[src/rtl/mem_pkg.sv]
// Shared constants, lane helper and read-pipeline record for param_mem.
package mem_pkg;

  localparam int ADDR_W_DEF = 4;
  localparam int DATA_W_DEF = 32;
  localparam int RD_LAT_MAX = 4;

  // Pipeline record at the default width; rd_pipe re-declares the same layout at its own width.
  typedef struct packed {
    logic                  valid;
    logic [DATA_W_DEF-1:0] data;
  } rd_stage_t;

  function automatic int lanes(input int data_width);
    return data_width / 8;
  endfunction

endpackage

[src/rtl/rd_pipe.sv]
// Read-latency shift register: carries {valid, data} from issue to the registered outputs.
module rd_pipe
  import mem_pkg::*;
#(
  parameter int Data_width = DATA_W_DEF,
  parameter int Rd_latency = 1
) (
  input  logic                  clk,
  input  logic                  rst,
  input  logic                  in_valid,
  input  logic [Data_width-1:0] in_data,
  output logic                  valid_out,
  output logic [Data_width-1:0] data_out
);

  localparam int Last = Rd_latency - 1;

  typedef struct packed {
    logic                  valid;
    logic [Data_width-1:0] data;
  } stage_t;

  stage_t                stage_q [Rd_latency];
  stage_t                stage_d [Rd_latency];
  logic                  valid_out_q, valid_out_d;
  logic [Data_width-1:0] data_out_q, data_out_d;

  always_comb begin
    stage_d[0].valid = in_valid;
    stage_d[0].data  = in_data;
    for (int i = 1; i < Rd_latency; i++) begin
      stage_d[i] = stage_q[i-1];
    end
    valid_out_d = stage_q[Last].valid;
    // Data_out only moves on a real read so it holds between reads.
    data_out_d  = stage_q[Last].valid ? stage_q[Last].data : data_out_q;
  end

  always_ff @(posedge clk) begin
    if (rst) begin
      for (int i = 0; i < Rd_latency; i++) begin
        stage_q[i] <= '0;
      end
      valid_out_q <= 1'b0;
      data_out_q  <= '0;
    end else begin
      for (int i = 0; i < Rd_latency; i++) begin
        stage_q[i] <= stage_d[i];
      end
      valid_out_q <= valid_out_d;
      data_out_q  <= data_out_d;
    end
  end

  assign valid_out = valid_out_q;
  assign data_out  = data_out_q;

endmodule

[src/rtl/param_mem.sv]
// Single-port synchronous memory with byte-masked writes, write-first collisions
// and a configurable read-latency pipeline.
module param_mem
  import mem_pkg::*;
#(
  parameter int Addr_width = ADDR_W_DEF,
  parameter int Data_width = DATA_W_DEF,
  parameter int Rd_latency = 1
) (
  input  logic                         clk,
  input  logic                         rst,
  input  logic                         EN,
  input  logic                         wr_en,
  input  logic                         rd_en,
  input  logic [Addr_width-1:0]        add,
  input  logic [Data_width-1:0]        Data_in,
  input  logic [lanes(Data_width)-1:0] byte_en,
  output logic                         valid_out,
  output logic [Data_width-1:0]        Data_out
);

  localparam int Depth     = 2 ** Addr_width;
  localparam int Num_lanes = lanes(Data_width);

  if (Data_width % 8 != 0) begin : g_bad_width
    $error("param_mem: Data_width must be a multiple of 8");
  end
  if (Rd_latency < 1 || Rd_latency > RD_LAT_MAX) begin : g_bad_latency
    $error("param_mem: Rd_latency must be within 1..RD_LAT_MAX");
  end

  logic                  wr_issue, rd_issue;
  logic [Data_width-1:0] mem_q [Depth];
  logic [Data_width-1:0] mem_d [Depth];
  logic [Data_width-1:0] merged_word;
  logic [Data_width-1:0] rd_word;

  assign wr_issue = EN & wr_en;
  assign rd_issue = EN & rd_en;

  // The merged word serves both the write-back and the write-first read path.
  always_comb begin
    merged_word = mem_q[add];
    for (int i = 0; i < Num_lanes; i++) begin
      if (byte_en[i]) begin
        merged_word[8*i +: 8] = Data_in[8*i +: 8];
      end
    end
    mem_d = mem_q;
    if (wr_issue) begin
      mem_d[add] = merged_word;
    end
    rd_word = wr_issue ? merged_word : mem_q[add];
  end

  always_ff @(posedge clk) begin
    if (rst) begin
      for (int i = 0; i < Depth; i++) begin
        mem_q[i] <= '0;
      end
    end else begin
      mem_q <= mem_d;
    end
  end

  rd_pipe #(
    .Data_width(Data_width),
    .Rd_latency(Rd_latency)
  ) u_rd_pipe (
    .clk      (clk),
    .rst      (rst),
    .in_valid (rd_issue),
    .in_data  (rd_word),
    .valid_out(valid_out),
    .data_out (Data_out)
  );

endmodule
[config.mk]
export PLATFORM = asap7
export DESIGN_NAME = param_mem
export DESIGN_NICKNAME = d
export VERILOG_FILES = /design/src/rtl/mem_pkg.sv /design/src/rtl/rd_pipe.sv /design/src/rtl/param_mem.sv
export SDC_FILE = /design/constraint.sdc
export NUM_CORES = 1
export LEC_CHECK = 0
export ABC_AREA = 1
export ABC_CLOCK_PERIOD_IN_PS = 210
export BUFFER_PORTS_ARGS = -buffer_cell BUFx2_ASAP7_75t_R
export CORE_MARGIN = 1.2
export CORE_UTILIZATION = 48
export CORNER = BC
export CTS_CLUSTER_SIZE = 8
export DETAILED_ROUTE_END_ITERATION = 10
export PLACE_DENSITY = 0.69
export SYNTH_ARGS = -nofsm -noshare
export SYNTH_HDL_FRONTEND = slang
export SYNTH_HIERARCHICAL = 1
export SYNTH_MINIMUM_KEEP_SIZE = 0
export SYNTH_SLANG_ARGS = --single-unit
[constraint.sdc]
# times in ps, capacitances in fF
create_clock -name clk -period 210 [get_ports clk]
set_input_delay 10.5 -clock clk [delete_from_list [all_inputs] [get_ports clk]]
set_output_delay 10.5 -clock clk [all_outputs]
set_load 1 [all_outputs]
==> results.sh, run 1 <==
export IMPL_grt_pass1_wl_microns=16500
export IMPL_synth_area_top_cells="DFFHQNx1, AOI21x1, NOR2x1"
export IMPL_hold_ws_ps=6.79
export IMPL_required_ps=269
export IMPL_crit_arrival_ps=249
export IMPL_cts_root_buffer="BUFx8"
export IMPL_grt_pass1_vias=28300
export IMPL_hold_path_class="in2reg"
export IMPL_vias_per_cell=8.27
export IMPL_ys_seq_area_frac=0.388
export IMPL_post_route_period_util=0.902
export IMPL_dp_slack_ps=-10.1
export IMPL_tightest_slew_ps=160
export IMPL_grt_use_m2=0.291
export IMPL_p_int_w=0.00824
export IMPL_synth_cells=3298
export IMPL_netlist_area_sq_um=435
export IMPL_power_density_nw_per_um2=22200
export IMPL_drive_gt1_frac=0.191
export IMPL_critPathCaptureType="register"
export IMPL_vias=31400
export IMPL_final_hold_viol_count=0
export IMPL_fillers=4250
export IMPL_die_y_microns=32.5
export IMPL_path_common_cell="AOI21x1"
export IMPL_clk_latency_ps=77
export IMPL_synth_most_common_cell="AOI21x1"
export IMPL_coreArea_sq_um=892
export IMPL_cts_sinks=578
export IMPL_drt_first_pass_iters=4
export IMPL_die_w_microns=32.5
export IMPL_critPathLaunchType="register"
export IMPL_grt_overflow_total=0
export IMPL_fmax_ghz=5.28
export IMPL_synth_avg_cell_area_sq_um=0.132
export IMPL_setup_viol=0
export IMPL_drtAntennaViolNets=0
export IMPL_wl_per_cell_microns=2.95
export IMPL_grt_util_all_layers=0.124
export IMPL_initial_core_util=0.487
export IMPL_p_leak_nw=302
export IMPL_final_min_clock_period_ps=189
export IMPL_yosys_warnings=33
export IMPL_path_clk_slew_ps=8
export IMPL_rsz0062_at_grt="no"
export IMPL_initialDrtViolationCount=424
export IMPL_cpPeakStageDelay_ps=39
export IMPL_area_delta_synth_final_pct=11.7
export IMPL_clock_path_buffers=3
export IMPL_synth_cell_types=20
export IMPL_finClkSkew_ps=8.27
export IMPL_slew_headroom=0.501
export IMPL_synth_top_area_share=0.388
export IMPL_fin_util=0.544
export IMPL_yosys_most_used_dff="DFFHQNx1"
export IMPL_die_area_sq_um=1060
export IMPL_wl_microns=11200
export IMPL_combPwrFrac=0.094
export IMPL_final_nets=3562
export IMPL_irDropWorstVdd_uv=9420
export IMPL_gr_usage_m3=0.264
export IMPL_slowest_stage="DFFHQNx1"
export IMPL_ios=78
export IMPL_gp_congestion=0.568
export IMPL_antenna_cells=0
export IMPL_grt_max_degree=77
export IMPL_drv_slew=0
export IMPL_final_cells=3799
export IMPL_route_detailed_drc=0
export IMPL_critPathTopFamily="compound AO/OA/AOI/OAI gates"
export IMPL_critPathMaxFanout=8
export IMPL_cts_buffers=82
export IMPL_cts_tree="done"
export IMPL_seqPwrFrac=0.403
export IMPL_cts_setup_buffers=0
export IMPL_syn_nets=3343
export IMPL_cts_resized=0
export IMPL_clockPowerShare=0.503
export IMPL_yosys_register_bits=578
export IMPL_switching_share=0.236
export IMPL_portBuffers=77
export IMPL_maxCapViolCount=0
export IMPL_top_usage_layer="M2"
export IMPL_setup_tns_final_ps=0
export IMPL_p_switching_w=0.00255
export IMPL_setup_ws_ps=20.5
export IMPL_num_rows=110
export IMPL_cp_num_buf_inv=1
export IMPL_dp_cells=3588
export IMPL_h_tree_depth=3
export IMPL_yosys_area_top_type="DFFHQNx1"
export IMPL_status="finished, final reports clean"
export IMPL_async_flop_share=0
export IMPL_path_class="reg2reg"
export IMPL_m4_usage=0.0259
export IMPL_dp_hpwl_microns=7020
export IMPL_path_cells="NOR2x1 -> OAI21x1 -> AOI21x1 -> NOR2x1 -> NAND2x1 -> AOI21x1 -> BUFx3 -> AOI21x1"
export IMPL_yosys_top_cells_count="AOI21x1, NOR2x1, DFFHQNx1"
[area by class of cell]
cell class / instances / area, sq um / share of cell area
flip-flops and latches: 578 / 169 / 0.347
repair buffers: 460 / 46.9 / 0.0965
clock inverters: 2 / 0.248 / 0.000511
multi-input cells: 2300 / 231 / 0.475
clock buffers: 88 / 26.7 / 0.0549
inverters: 95 / 4.34 / 0.00895
well taps: 276 / 8.05 / 0.0166
[power by group through the flow]
stage / sequential, W / combinational, W / clock [W]
after floorplan: 0.00443 / 0.000779 / 0
after global placement: 0.00443 / 0.000952 / 0
after detailed placement: 0.00444 / 0.000959 / 0
after CTS: 0.00435 / 0.00101 / 0.00544
after global routing: 0.00434 / 0.00105 / 0.00559
final: 0.00434 / 0.00102 / 0.00542
[layer usage]
layer,routed length (microns),part of all wire
M2,3980,0.35
M3,5680,0.51
M4,1330,0.12
M5,234,0.021
M6,1,0.000089
M7,0,0
[per-stage QoR]
| step | instance area (sq um) | power, W |
|---|---|---|
| global route | 485 | 0.0110 |
| CTS | 485 | 0.0108 |
| finish | 485 | 0.0108 |
| detailed placement | 450 | 0.00540 |
| floorplan | 435 | 0.00521 |
| global placement | 450 | 0.00539 |
[final timing paths]
check | from | end | slack, ps | cells past startpoint
setup / recovery | mem_q[173] | mem_q[333] | 21 | 8
hold / removal | byte_en[3] | u_rd_pipe/stage_q[0][26] | 7 | 6
setup reg to reg | mem_q[173] | mem_q[333] | 21 | 8
hold reg to reg | u_rd_pipe/stage_q[0][3] | u_rd_pipe/data_out[3] | 41 | 3
[tightest hold or removal path: stages]
cell and delay (ps):
BUFx2 11, BUFx2 18, AND2x2 20, AOI21x1 12, AOI21x1 7, AND2x2 13
[kinds of logic (layout without fill, tap and decap cells)]
| logic type | after synthesis | after routing | synth area share |
|---|---|---|---|
| and+or+nand+nor | 796 | 796 | 0.162 |
| DFF | 578 | 578 | 0.388 |
| buffers and inverters | 420 | 645 | 0.0815 |
| AOI/OAI and AO/OA | 1504 | 1504 | 0.369 |
[sequential cells by signal, indices dropped and copies added (netlist names)]
| name | count |
|---|---|
| u_rd_pipe/stage_q | 33 |
| u_rd_pipe/valid_out | 1 |
| u_rd_pipe/data_out | 32 |
| mem_q | 512 |
[layout by cell type, fill, tap and decap left out, drive strengths merged]
master | Yosys | final
NOR2 | 643 | 643
AO21 | 512 | 512
DFFHQN | 578 | 578
AOI21 | 704 | 704
OAI21 | 288 | 288
NAND2 | 35 | 35
AND3 | 10 | 10
INV | 95 | 97
AND2 | 108 | 108
BUF | 325 | 548
[timing repair]
item / CTS / global route
hold endpoints to repair: 560 / 0
hold buffers: 121 / 0
endpoints found under the setup margin: 0 / 0
(Power assumes the default switching activity.)
==> run 2, diff against run 1 <==
- RECOVER_POWER: not set -> 100
==> run 2 against run 1 <==
Sequential power hardly changed. Design area decreased by 0.70%. Non-clock buffer count stayed put. Core utilization down 0.38 points. Final cell count unchanged. Sequential share of layout area increased by 0.25 points. Total power fell by 0.26%. Largest power group unchanged. Highest routed layer unchanged.
==> results.sh, run 2 (synthesis results as in run 1) <==
export IMPL_path_clk_slew_ps=8
export IMPL_initial_core_util=0.487
export IMPL_required_ps=268
export IMPL_grt_max_degree=77
export IMPL_initialDrtViolationCount=370
export IMPL_grt_pass1_wl_microns=16500
export IMPL_setup_viol=0
export IMPL_critPathTopFamily="buffers and inverters"
export IMPL_final_min_clock_period_ps=194
export IMPL_status="finished, final reports clean"
export IMPL_gp_congestion=0.568
export IMPL_antenna_cells=0
export IMPL_rsz0062_at_grt="no"
export IMPL_cts_setup_buffers=0
export IMPL_post_route_period_util=0.922
export IMPL_final_cell_mix="AOI21x1, NOR2x1, DFFHQNx1, AO21x1, OAI21x1"
export IMPL_cpPeakStageDelay_ps=39
export IMPL_cts_sinks=578
export IMPL_critPathMaxFanout=12
export IMPL_p_int_w=0.00821
export IMPL_critPathCaptureType="register"
export IMPL_cts_buffers=82
export IMPL_p_leak_nw=296
export IMPL_slowest_stage="DFFHQNx1"
export IMPL_final_area_sq_um=482
export IMPL_cts_root_buffer="BUFx8"
export IMPL_path_common_cell="AOI21x1"
export IMPL_final_hold_viol_count=0
export IMPL_dp_slack_ps=-10.1
export IMPL_postPlaceCellArea_sq_um=450
export IMPL_die_w_microns=32.5
export IMPL_irDropWorstVdd_uv=9400
export IMPL_maxCapViolCount=0
export IMPL_path_cells="NOR2x1 -> OAI21x1 -> AOI21x1 -> NOR2x1 -> NAND2x1 -> AOI21x1 -> BUFx2 -> BUFx2 -> AOI21x1"
export IMPL_wl_per_cell_microns=2.95
export IMPL_reg2regPathDepth=9
export IMPL_num_rows=110
export IMPL_grt_overflow_total=0
export IMPL_p_switching_w=0.00255
export IMPL_coreArea_sq_um=892
export IMPL_switching_share=0.237
export IMPL_top_usage_layer="M2"
export IMPL_min_path_cells=6
export IMPL_clockPowerShare=0.505
export IMPL_p_total_w=0.0108
export IMPL_critPathLaunchType="register"
export IMPL_largest_reg_flops=512
export IMPL_grt_pass1_vias=28300
export IMPL_wl_microns=11200
export IMPL_drv_slew=0
export IMPL_final_nets=3562
export IMPL_clock_path_buffers=3
export IMPL_top_register="mem_q"
export IMPL_area_delta_synth_final_pct=10.9
export IMPL_ios=78
export IMPL_setup_ws_ps=16.3
export IMPL_fin_util=0.541
export IMPL_finClkSkew_ps=8.40
export IMPL_m4_usage=0.0259
export IMPL_grt_use_m2=0.291
export IMPL_clk_latency_ps=77
export IMPL_combPwrFrac=0.092
export IMPL_vias_per_cell=8.29
export IMPL_vias=31500
export IMPL_die_y_microns=32.5
export IMPL_crit_arrival_ps=252
export IMPL_drive_gt1_frac=0.191
export IMPL_route_detailed_drc=0
export IMPL_drtAntennaViolNets=0
export IMPL_gr_usage_m3=0.264
export IMPL_cp_num_buf_inv=2
export IMPL_path_class="reg2reg"
export IMPL_power_density_nw_per_um2=22300
export IMPL_hold_path_class="in2reg"
export IMPL_crit_cells=9
export IMPL_hold_ws_ps=3.26
export IMPL_slew_headroom=0.454
export IMPL_tightest_slew_ps=175
export IMPL_portBuffers=77
export IMPL_grt_util_all_layers=0.124
export IMPL_cts_tree="done"
export IMPL_final_common_cell="AOI21x1"
export IMPL_h_tree_depth=3
export IMPL_seqPwrFrac=0.404
export IMPL_drt_first_pass_iters=4
export IMPL_dp_hpwl_microns=7020
export IMPL_fmax_ghz=5.16
export IMPL_die_area_sq_um=1060
run 2: worst paths after layout:
path                                start                  endpoint  slack [ps]
hold / removal                 byte_en[3]  u_rd_pipe/stage_q[0][26]           3
setup / recovery               mem_q[184]                 mem_q[24]          16
setup reg to reg               mem_q[184]                 mem_q[24]          16
hold reg to reg   u_rd_pipe/stage_q[0][5]     u_rd_pipe/data_out[5]          41
run 2: routing by layer:
metal | up-vias | wire length [microns]
M7 | - | 0
M4 | 208 | 1320
M1 | 11400 | -
M3 | 2196 | 5670
M2 | 17600 | 3980
M6 | 0 | 1
M5 | 2 | 236
run 2: metrics by stage:
stage	setup TNS (ps)	std cells
floorplan	-37.4	3298
global placement	-602	3588
detailed placement	-839	3588
CTS	0	3799
global route	0	3799
finish	0	3799
run 2: cell type report:
class / instances / area [sq um]
multi-input cells: 2300 / 231
well taps: 276 / 8.05
clock inverters: 2 / 0.248
clock buffers: 88 / 26.7
flip-flops and latches: 578 / 169
fillers: 4309 / 410
inverters: 95 / 4.34
repair buffers: 460 / 43.4
run 2: worst reg2reg max path, stage by stage (launching register included):
cell      delay (ps)
DFFHQNx1          39
NOR2x1            12
OAI21x1            8
AOI21x1           10
NOR2x1            14
NAND2x1           14
AOI21x1            8
BUFx2             20
BUFx2             30
AOI21x1           20
run 2: what timing repair did:
action | CTS | global route
endpoints found under the hold margin | 560 | 0
resized for setup | 0 | 0
hold buffers | 121 | 0
run 2: power groups by stage:
stage | clock network [W] | registers [W] | logic [W]
3_3_place_gp | 0 | 0.00443 | 0.000952
2_1_floorplan | 0 | 0.00443 | 0.000779
5_1_grt | 0.00559 | 0.00434 | 0.00102
6_report | 0.00543 | 0.00434 | 0.000986
3_5_place_dp | 0 | 0.00444 | 0.000959
4_1_cts | 0.00544 | 0.00435 | 0.00101
